File: src/rtl/cf_ifft_bfly_1024_8_12.sv
// ---------------------------------------------------------------------------
// cf_ifft_bfly_1024_8_12
//
// Radix-2 inverse DIF butterfly for a 1024-point IFFT with 8-bit complex
// samples and a 16-entry conjugate twiddle ROM. Computes
//   x = a + b
//   y = (a - b) * conj(W_k)
// through a four-stage pipeline (capture, sum/diff + ROM, partial products,
// combine). It also counts valid butterflies per stage (512 per stage,
// 10 stages per frame).
//
// Optional feature: define CF_IFFT_SCALE_EN to arithmetic-shift each
// component of a+b and a-b right by one bit in P2. Over the ten stages this
// gives 1/N normalisation. Latency is the same in both builds.
//
// Ports
//   clock_c  in   1  rising-edge clock
//   i1       in   1  synchronous active-low reset
//   i2       in  16  sample a, {re[15:8], im[7:0]}, two's complement
//   i3       in  16  sample b, same packing
//   i4       in   4  twiddle index k (0..15)
//   i5       in   1  enable; the whole block advances only when high
//   i6       in   1  input valid for i2/i3/i4
//   o1       out 16  x = a+b, {re, im}
//   o2       out 16  y = (a-b)*conj(W_k), {re, im}
//   o3       out  1  output valid
//   o4       out  1  stage-done pulse (512th valid result of a stage)
//   o5       out  4  stage index, 0..9
// ---------------------------------------------------------------------------
module cf_ifft_bfly_1024_8_12 (
    input  logic        clock_c,
    input  logic        i1,
    input  logic [15:0] i2,
    input  logic [15:0] i3,
    input  logic [3:0]  i4,
    input  logic        i5,
    input  logic        i6,
    output logic [15:0] o1,
    output logic [15:0] o2,
    output logic        o3,
    output logic        o4,
    output logic [3:0]  o5
);

    // Conjugate twiddle ROM, {re, im}:
    // re = round(127*cos(pi*k/16)), im = round(127*sin(pi*k/16)).
    function automatic logic [15:0] twiddle(input logic [3:0] k);
        case (k)
            4'd0:    twiddle = 16'h7F00;
            4'd1:    twiddle = 16'h7D19;
            4'd2:    twiddle = 16'h7531;
            4'd3:    twiddle = 16'h6A47;
            4'd4:    twiddle = 16'h5A5A;
            4'd5:    twiddle = 16'h476A;
            4'd6:    twiddle = 16'h3175;
            4'd7:    twiddle = 16'h197D;
            4'd8:    twiddle = 16'h007F;
            4'd9:    twiddle = 16'hE77D;
            4'd10:   twiddle = 16'hCF75;
            4'd11:   twiddle = 16'hB96A;
            4'd12:   twiddle = 16'hA65A;
            4'd13:   twiddle = 16'h9647;
            4'd14:   twiddle = 16'h8B31;
            default: twiddle = 16'h8319;
        endcase
    endfunction

    // Optional halving of one 8-bit component (arithmetic shift).
    function automatic logic [7:0] scale(input logic [7:0] v);
`ifdef CF_IFFT_SCALE_EN
        scale = {v[7], v[7:1]};
`else
        scale = v;
`endif
    endfunction

    // One partial product: operands sign-extended to 16 bits, 16-bit
    // product, and bits [14:7] kept. This drops the Q7 fraction of the
    // twiddle and truncates toward minus infinity.
    function automatic logic [7:0] pprod(input logic [7:0] x, input logic [7:0] y);
        logic signed [15:0] xe;
        logic signed [15:0] ye;
        logic signed [15:0] p;
        xe = {{8{x[7]}}, x};
        ye = {{8{y[7]}}, y};
        p  = xe * ye;
        pprod = p[14:7];
    endfunction

    // P1: captured inputs
    logic [15:0] p1_a, p1_b;
    logic [3:0]  p1_k;
    logic        p1_v;
    // P2: sum, difference, twiddle
    logic [15:0] p2_s, p2_d, p2_w;
    logic        p2_v;
    // P3: sum passthrough plus the four partial products
    logic [15:0] p3_x;
    logic [7:0]  p3_rr, p3_ii, p3_ri, p3_ir;
    logic        p3_v;
    // Butterflies completed in the current stage
    logic [8:0]  bfly_cnt;

    // Component-wise add/sub with modulo-256 wrap
    logic [7:0] sum_re, sum_im, dif_re, dif_im;
    assign sum_re = p1_a[15:8] + p1_b[15:8];
    assign sum_im = p1_a[7:0]  + p1_b[7:0];
    assign dif_re = p1_a[15:8] - p1_b[15:8];
    assign dif_im = p1_a[7:0]  - p1_b[7:0];

    // NOTE: every register below uses non-blocking assignment, so each stage
    // reads the previous stage's old value and the pipeline shifts exactly
    // one slot per enabled edge, regardless of statement order.
    always_ff @(posedge clock_c) begin
        // NOTE: the synchronous reset is tested ahead of the enable so that
        // it clears everything, in-flight data included, even when i5=0.
        // There is no RAM here, so resetting all state costs nothing.
        if (!i1) begin
            p1_a     <= '0;  p1_b  <= '0;  p1_k  <= '0;  p1_v  <= 1'b0;
            p2_s     <= '0;  p2_d  <= '0;  p2_w  <= '0;  p2_v  <= 1'b0;
            p3_x     <= '0;  p3_rr <= '0;  p3_ii <= '0;
            p3_ri    <= '0;  p3_ir <= '0;  p3_v  <= 1'b0;
            o1       <= '0;  o2    <= '0;  o3    <= 1'b0;
            o4       <= 1'b0;
            o5       <= '0;
            bfly_cnt <= '0;
        end else if (i5) begin
            // P1: capture
            p1_a <= i2;
            p1_b <= i3;
            p1_k <= i4;
            p1_v <= i6;

            // P2: sum/diff (optionally halved) and ROM read
            p2_s <= {scale(sum_re), scale(sum_im)};
            p2_d <= {scale(dif_re), scale(dif_im)};
            p2_w <= twiddle(p1_k);
            p2_v <= p1_v;

            // P3: partial products of d * conj(W); the ROM already holds the
            // conjugate-friendly sign, so re = dr*wr - di*wi, im = dr*wi + di*wr
            p3_x  <= p2_s;
            p3_rr <= pprod(p2_d[15:8], p2_w[15:8]);
            p3_ii <= pprod(p2_d[7:0],  p2_w[7:0]);
            p3_ri <= pprod(p2_d[15:8], p2_w[7:0]);
            p3_ir <= pprod(p2_d[7:0],  p2_w[15:8]);
            p3_v  <= p2_v;

            // P4: combine
            o1 <= p3_x;
            o2 <= {p3_rr - p3_ii, p3_ri + p3_ir};
            o3 <= p3_v;

            // Stage bookkeeping. Only valid results loading P4 are counted.
            // The done flag lasts exactly one enabled edge.
            if (p3_v) begin
                if (bfly_cnt == 9'd511) begin
                    bfly_cnt <= '0;
                    o4       <= 1'b1;
                    o5       <= (o5 == 4'd9) ? 4'd0 : o5 + 4'd1;
                end else begin
                    bfly_cnt <= bfly_cnt + 9'd1;
                    o4       <= 1'b0;
                end
            end else begin
                o4 <= 1'b0;
            end
        end
    end

endmodule

File: config.mk
export PLATFORM = asap7
export DESIGN_NAME = cf_ifft_bfly_1024_8_12
export DESIGN_NICKNAME = d
export VERILOG_FILES = /design/src/rtl/cf_ifft_bfly_1024_8_12.sv
export SDC_FILE = /design/constraint.sdc
export NUM_CORES = 1
export LEC_CHECK = 0
export BUFFER_PORTS_ARGS = -buffer_cell BUFx3_ASAP7_75t_R
export CORE_ASPECT_RATIO = 1.2
export CORE_UTILIZATION = 45
export CORNER = TC
export CTS_CLUSTER_DIAMETER = 20
export DETAILED_ROUTE_END_ITERATION = 10
export GPL_ROUTABILITY_DRIVEN = 0
export PLACE_DENSITY = 0.71
export SYNTH_ARGS = -nofsm -noshare
export SYNTH_HDL_FRONTEND = slang
export SYNTH_SLANG_ARGS = --single-unit
File: constraint.sdc
# times in ps, capacitances in fF
create_clock -name clock_c -period 1205 [get_ports clock_c]
set_input_delay 180.75 -clock clock_c [delete_from_list [all_inputs] [get_ports clock_c]]
set_output_delay 180.75 -clock clock_c [all_outputs]
set_load 5 [all_outputs]
==> impl_results.md, run 1 <==
- Max-slew headroom: 0.0179
- Clock Power Share: 0.283
- PortBufs: 77
- Vias per cell: 7.00
- Pwr/cell area: 2920 mW/mm²
- Full die area: 625 µm²
- Max incr delay on CP: 146 ps
- Endpoints failing hold: 0
- Vias in the first global route: 14,662
- Routed WL per cell: 1.98 µm
- Status: finished, final reports clean
- WHS Path Cells: 2
- P_leak: 0.212 µW
- Die height: 27.2 µm
- Pins Over Slew Limit: 0
- NetSw: 265 µW
- Initial Utilization: 0.457
- Sw Ratio: 0.363
- FFs w/ async S/R, synth: 0
- Synth cell types: 40
- Core area: 520 µm²
- Reg2Reg Depth: 19
- CTS buffer count: 17
- Worst EP arrival: 925 ps
- Global Route Usage Sum: 0.0859
- DRT iter0 DRCs: 438
- CP Data Required Time: 1271 ps
- Critical-path cell list: NOR2x1 > FAx1 > OR3x1 > INVx1 > FAx1 > INVx1 > FAx1 > AO21x1 > AO221x1 > OAI22x1 > FAx1 > MAJx2 > MAJx2 > MAJx2 > MAJx2 > MAJx2 > MAJx2 > XNOR2x1 > OA211x2
- Critical-path top delay cell: DFFHQNx1
- Crit Reg-Reg Endpoint: p3_rr[7]
- Post-synthesis sequential area ratio: 0.220
- Hold Path End: bfly_cnt[6]
- Synthesized area: 238 µm²
- Primary FF master, synth: DFFHQNx1
- Post-CTS Setup Inserts: 0
- Int Pwr: 465 µW
- Synth top area share: 0.220
- Worst-Margin Slew: 314 ps
- Clock Root Buffer: BUFx8
- Share of layout cells above drive strength 1: 0.324
- Critical path type: register to register
- Top-count cell post-synth: INVx1
- Worst min path class: register to register
- Setup violators final: 0
- Placed Area: 241 µm²
- Area taken by multi-input logic gates: 158 µm²
- Sequential Power Share: 0.311
- Syn nets: 2,221
- Area Overhead vs Synth: 5.05%
- Via total after detailed routing: 15,195
- FF-to-FF setup slack: 347 ps
- First-pass GRT wire length: 7100 µm
- Clk_skew: 16.7 ps
- Cell taking the most area after synthesis: DFFHQNx1
- Most frequent CP cell: MAJx2
- FF-to-FF Start: p2_w[11]
- H-tree lvl count: 4
- Crit Path Max Fanout: 21
- Synth top cells by count: INVx1, NOR2x1, FAx1, DFFHQNx1, NAND2x1
- Diodes inserted: 0
- Pin count of the biggest net entering global routing: 119
- Post-DRT Antenna Nets: 0
- Worst setup EP type: register
- # IOs: 78
- Register area: 52.2 µm²
- Cts repair resizes: 0
- Sink Count: 179
- CTS clk-pin slew, worst paths: 16 ps
- Dpl hpwl: 3280 µm
- Max Cap Viol: 0
- RSZ-0062 raised after global routing: no
- Fin area: 250 µm²
- Nets: 2,201
- DRC: 0
- CTS tree: done
- Maximum achievable frequency: 1170 MHz
- Peak VDD IR: 1530 µV
- First-pass DRT Iterations: 4
- Fin crit share: 0.712
- Post-Syn Area per Cell: 0.119 µm²
- Synth Instances: 1,994
- Gr ovfl total: 0
- Ys Warns: 1
- Combinational share of power: 0.406
- Chip width: 23.0 µm
- Bufs on Longest Clock Path: 2
- Main area contributors after synthesis: DFFHQNx1, FAx1, OA211x2
- Synth Register Bits: 179
- Filler Cell Count: 2,490
- Total wire length: 4300 µm
- Clock Latency Late Sink: 88 ps
- Critical Path Start Type: register
- FP Rows: 92
- Clock period minus final worst setup slack: 858 ps
- Hold Buf Count CTS: 0
- Setup_tns: 0 ps
- Hold path start: bfly_cnt[5]
## worst max-delay path by stage
stage / from / end
2_1_floorplan: p2_w[10] / p3_rr[7]
3_3_place_gp: p2_w[11] / p3_rr[7]
3_5_place_dp: p2_w[11] / p3_rr[7]
4_1_cts: p2_w[11] / p3_rr[7]
5_1_grt: p2_w[11] / p3_rr[7]
6_report: p2_w[11] / p3_rr[7]
## critical path: cells and delay by family, from the launching register on
family                   cells  cell delay, ps
AO/OA/AOI/OAI                4             124
adder cells (fa/ha/maj)     10             424
XOR/XNOR                     1              20
flip-flops                   1             146
buffers and inverters        2              39
AND/OR/NAND/NOR              2              90
## cell usage in the layout (no fill, tap or decap), types with 38 or more instances in the layout
master,n
MAJx2,38
DFFHQNx1,179
INVx1,389
XNOR2x2,100
FAx1,187
XOR2x2,44
AND2x2,47
AO21x1,43
OA21x2,46
NOR2x1,189
NAND2x1,175
BUFx3,94
OA211x2,169
OR2x2,62
## area by class of cell
cell class,count,area share
clock inverter,9,0.00776
sequential,179,0.209
timing repair buffer,96,0.0341
clock buffer,23,0.0268
inverter,391,0.0690
tap,184,0.0215
multi-input combinational,1289,0.632
## metal layers
layer | wire (µm) | part of all wire | global-route usage
M3 | 2460 | 0.57 | 0.198
M4 | 300 | 0.070 | 0.0198
M5 | 79 | 0.018 | 0.0155
M7 | 0 | 0 | 0
M2 | 1460 | 0.34 | 0.180
M6 | 0 | 0 | 0
## flip-flops by register name, indices dropped and copies added (netlist names)
name / count
o1: 16
o4: 1
p2_v: 1
o3: 1
p3_x: 16
p1_k: 4
p1_b: 16
o5: 4
p3_ii: 8
bfly_cnt: 9
p3_ir: 8
p2_d: 14
p3_ri: 8
p1_a: 16
p3_rr: 8
p2_w: 15
p3_v: 1
p1_v: 1
o2: 16
p2_s: 16
## stage by stage
stage	hold slack (ps)	cells	util	total power, µW	setup WS [ps]
after floorplan	61.3	1994	-	495	426
after global placement	63.9	2139	0.463	526	369
after detailed placement	63.7	2139	0.463	529	358
after CTS	64.3	2171	0.480	734	350
after global routing	66.3	2171	0.480	754	316
final	61.6	2171	0.480	730	347
## logic make-up after synthesis
kind of cell	share of synthesized area
compound gates	0.150
fa+ha+maj	0.182
simple gates	0.222
buf+inv	0.117
flops	0.220
xor+xnor	0.110
## power groups by stage
| stage | sequential [µW] | combinational (µW) | clock, µW |
|---|---|---|---|
| 2_1_floorplan | 216 | 279 | 0 |
| 3_3_place_gp | 232 | 294 | 0 |
| 3_5_place_dp | 232 | 297 | 0 |
| 4_1_cts | 227 | 298 | 209 |
| 5_1_grt | 228 | 311 | 215 |
| 6_report | 227 | 297 | 207 |
Note: power is estimated with default switching activity, not from simulation.
==> run 2, diff against run 1 <==
PLACE_DENSITY = 0.74   (was 0.71)
clock period = 750 ps   (was 1205 ps; I/O delays follow)
==> impl_results.md, run 2 (synthesis results as in run 1) <==
- Clock Latency Late Sink: 87 ps
- Critical path type: register to register
- Endpoints failing hold: 0
- Critical Path Start Type: register
- WHS: 55.8 ps
- Post-DRT Antenna Nets: 0
- Pins Over Slew Limit: 0
- Global Route Usage Sum: 0.0855
- Hold Buf Count CTS: 0
- Share of layout cells above drive strength 1: 0.336
- First-pass DRT Iterations: 4
- Vias in the first global route: 14,949
- Clock Root Buffer: BUFx8
- DRT iter0 DRCs: 414
- Pin count of the biggest net entering global routing: 125
- Filler Cell Count: 2,453
- Dpl hpwl: 3400 µm
- Total wire length: 4330 µm
- Setup violators final: 0
- Area taken by multi-input logic gates: 158 µm²
- Chip width: 23.0 µm
- Hold path start: i6
- Area Overhead vs Synth: 6.76%
- Max incr delay on CP: 76 ps
- WP buf/inv: 3
- Max-slew headroom: 0.261
- Core area: 520 µm²
- Diodes inserted: 0
- Worst min path class: primary input to register
- Worst-Margin Slew: 236 ps
- P_leak: 0.219 µW
- H-tree lvl count: 4
- Register area: 52.2 µm²
- Worst setup EP type: register
- PortBufs: 77
- Reg2Reg Depth: 20
- Critical-path top delay cell: DFFHQNx2
- CTS buffer count: 17
- First-pass GRT wire length: 7110 µm
- Critical-path cell list: NOR2x1 > FAx1 > OR3x1 > INVx1 > FAx1 > INVx1 > FAx1 > BUFx3 > AO21x1 > AO221x1 > OAI22x1 > FAx1 > MAJx2 > MAJx2 > MAJx2 > MAJx2 > MAJx2 > MAJx2 > XNOR2x1 > OA211x2
- Pwr/cell area: 4770 mW/mm²
- Sink Count: 179
- Crit Reg-Reg Endpoint: p3_rr[7]
- Crit Path Max Fanout: 6
- Maximum achievable frequency: 1390 MHz
- Routed WL per cell: 1.96 µm
- Gr ovfl total: 0
- Die height: 27.2 µm
- Most frequent CP cell: MAJx2
- Worst EP arrival: 790 ps
- CTS tree: done
- Initial Utilization: 0.457
- FP Rows: 92
- Final setup margin: 31.3 ps
- Fin crit share: 0.958
- # IOs: 78
- Most frequent cells in the layout: INVx1, NOR2x1, FAx1
- CP Data Required Time: 822 ps
- Peak VDD IR: 2270 µV
- Clock period minus final worst setup slack: 719 ps
- DRC: 0
- Clk_skew: 16.5 ps
- Place WS: 13.1 ps
- WHS Path Cells: 2
- CTS clk-pin slew, worst paths: 14 ps
- Commonest non-fill, non-tap cell in the layout: INVx1
- FF-to-FF Start: p2_w[11]
- Status: finished, final reports clean
- Vias per cell: 7.01
- Delay-heaviest family, CP: adder cells
- Nets: 2,237
- Full die area: 625 µm²
- Bufs on Longest Clock Path: 2
- Hold Path End: p1_v
- Crit path from: p2_w[11]
- FF-to-FF setup slack: 31 ps
- Max Cap Viol: 0
- Via total after detailed routing: 15,462
-- run 2: repair_timing --
action                     CTS  global route
setup endpoints to repair    0             1
resized for setup            0             3
setup buffers                0             5
-- run 2: final cells by class --
class,instances,area share
repair buffers,132,0.0473
clock buffers,28,0.0321
inverters,391,0.0679
multi-input cells,1289,0.622
clock inverters,3,0.00402
well taps,184,0.0211
flip-flops and latches,179,0.206
-- run 2: how the worst max path moves through the flow --
| stage | end | cells after the start | slack (ps) |
|---|---|---|---|
| finish | p3_rr[7] | 20 | 31 |
| global route | p3_rr[7] | 18 | -0.9 |
| CTS | p3_rr[7] | 19 | 12 |
| detailed placement | p3_rr[7] | 19 | 13 |
| global placement | p3_rr[7] | 19 | 23 |
| floorplan | p3_rr[7] | 21 | 0.2 |
-- run 2: per-layer routing --
| layer | routed length [µm] | global-route usage | share of wire |
|---|---|---|---|
| M2 | 1450 | 0.179 | 0.33 |
| M7 | 0 | 0 | 0 |
| M4 | 325 | 0.0170 | 0.075 |
| M3 | 2470 | 0.198 | 0.57 |
| M5 | 95 | 0.0175 | 0.022 |
| M6 | 0 | 0 | 0 |
-- run 2: metrics by stage --
step	std cells	utilization	setup TNS, ps	total power, µW	instance area [µm²]
6_report	2206	0.488	0	1210	254
5_1_grt	2206	0.488	-0.900	1250	254
4_1_cts	2201	0.487	0	1210	253
3_5_place_dp	2170	0.469	0	858	244
3_3_place_gp	2170	0.469	0	852	244
2_1_floorplan	1994	-	0	797	238
-- run 2: worst reg2reg max path, delay by kind of cell, from the launching register on --
family | cells | stage delay (ps)
buffers and inverters | 3 | 62
adder cells (fa/ha/maj) | 10 | 376
AND/OR/NAND/NOR | 2 | 69
flip-flops | 1 | 76
XOR/XNOR | 1 | 20
AO/OA/AOI/OAI | 4 | 111
-- run 2: report_power, final --
part	leakage [µW]	switching [µW]	internal [µW]
combinational	0.165	265	236
clock	0.0133	124	235
sequential	0.0405	28.8	320
total	0.219	418	792
==> run 3, diff against run 2 <==
MAX_ROUTING_LAYER = M5   (was not set)
RECOVER_POWER = 50   (was not set)
==> impl_results.md, run 3 (synthesis results as in run 1) <==
- Status: finished, violations left
- Failing checks: capacitance limit, slew limit
- Pwr Total: 1140 µW
- Pins Over Slew Limit: 119
- Pin count of the biggest net entering global routing: 125
- Final setup margin: 28.6 ps
- Clock Power Share: 0.255
- Critical-path top delay cell: DFFHQNx2
- Global Route Usage Sum: 0.111
- Core Util, Final: 0.482
- Clock period minus final worst setup slack: 721 ps
- RSZ-0062 raised after global routing: no
- Dpl hpwl: 3390 µm
- Post-DRT Antenna Nets: 0
- CTS tree: done
- Diodes inserted: 0
- Critical Path Start Type: register
- Fin crit share: 0.962
- Clk_skew: 8.82 ps
- # IOs: 78
- Worst min path class: primary input to register
- Setup violators final: 0
- CTS buffer count: 17
- Hold path start: i3[11]
- Nets: 2,237
- Max-slew headroom: -0.708
- Full die area: 625 µm²
- Area Overhead vs Synth: 5.54%
- WP buf/inv: 3
- M2 WL: 1480 µm
- Worst EP arrival: 789 ps
- First-pass GRT wire length: 7110 µm
- Combinational share of power: 0.439
- Max incr delay on CP: 76 ps
- CP Data Required Time: 817 ps
- H-tree lvl count: 4
- DRT iter0 DRCs: 380
- Int Pwr: 727 µW
- NetSw: 416 µW
- Most frequent CP cell: MAJx2
- Via total after detailed routing: 15,291
- Clock Root Buffer: BUFx8
- Share of layout cells above drive strength 1: 0.336
- Clock Latency Late Sink: 82 ps
- Most frequent cells in the layout: INVx1, NOR2x1, FAx1
- Worst-Margin Slew: 546 ps
- First-pass DRT Iterations: 4
- Place WS: 10.3 ps
- M3 routed WL: 2450 µm
- FF-to-FF Start: p2_w[11]
- Fin area: 251 µm²
- Maximum achievable frequency: 1390 MHz
- Endpoints failing hold: 0
- Sequential Power Share: 0.305
- Routed WL per cell: 1.94 µm
- Sw Ratio: 0.364
- Commonest non-fill, non-tap cell in the layout: INVx1
- Critical path type: register to register
- Vias in the first global route: 14,874
- Worst setup EP type: register
- Vias per cell: 6.93
- P_leak: 0.214 µW
- Sink Count: 179
- PortBufs: 77
- Gr ovfl total: 0
- Filler Cell Count: 2,484
- Total wire length: 4280 µm
- Pwr/cell area: 4560 mW/mm²
- Bufs on Longest Clock Path: 2
- FP Rows: 92
- Core area: 520 µm²
- M4 routed WL: 270 µm
- Critical-path cell list: NOR2x1 > FAx1 > OR3x1 > INVx1 > FAx1 > INVx1 > FAx1 > BUFx3 > AO21x1 > AO221x1 > OAI22x1 > FAx1 > MAJx2 > MAJx2 > MAJx2 > MAJx2 > MAJx2 > MAJx2 > XNOR2x1 > OA211x2
- DRC: 0
- Crit Path Max Fanout: 6
- Max Cap Viol: 1
- Placed Area: 244 µm²
- Die height: 27.2 µm
- CTS clk-pin slew, worst paths: 14 ps
- Peak VDD IR: 2400 µV
- Chip width: 23.0 µm
- Delay-heaviest family, CP: adder cells
- Crit path from: p2_w[11]
- Initial Utilization: 0.457
- Setup_tns: 0 ps
[run 3: cell types whose count changed in the layout (fill, tap and decap cells not counted), sizes merged]
cell and change:
INV +8, BUF -7, CKINVDC -2
[run 3: repair_timing]
item / CTS / global route
gates resized for setup: 0 / 2
setup endpoints to repair: 0 / 2
hold buffers: 0 / 0
setup buffers: 0 / 5
[run 3: final timing paths]
kind	to	slack [ps]	depth (start not counted)
max	p3_rr[7]	29	20
min	p1_b[11]	61	2
min reg2reg	p2_w[2]	65	1
max reg2reg	p3_rr[7]	29	20
[run 3: power by group through the flow]
stage	Combinational, µW	Sequential (µW)	Clock, µW
2_1_floorplan	449	348	0
3_3_place_gp	496	357	0
3_5_place_dp	501	357	0
4_1_cts	502	349	294
5_1_grt	527	351	303
6_report	502	349	292
[run 3: per-layer routing]
layer	share of wire	GRT usage
M7	0	-
M6	0	-
M5	0.018	0.0153
M4	0.063	0.0154
M3	0.57	0.197
M2	0.35	0.183
[run 3: metrics by stage]
step	hold slack (ps)	std cells
2_1_floorplan	61.3	1994
3_3_place_gp	63.4	2170
3_5_place_dp	64.8	2170
4_1_cts	55.3	2200
5_1_grt	56.6	2205
6_report	60.9	2205
[run 3: cell type report]
cell class / count / area [µm²] / area share
Clock inverter: 9 / 1.11 / 0.00442
Clock buffer: 21 / 5.82 / 0.0232
Tap cell: 184 / 5.37 / 0.0214
Multi-Input combinational cell: 1289 / 158 / 0.629
Sequential cell: 179 / 52.2 / 0.208
Inverter: 391 / 17.2 / 0.0687
Timing Repair Buffer: 132 / 11.4 / 0.0453
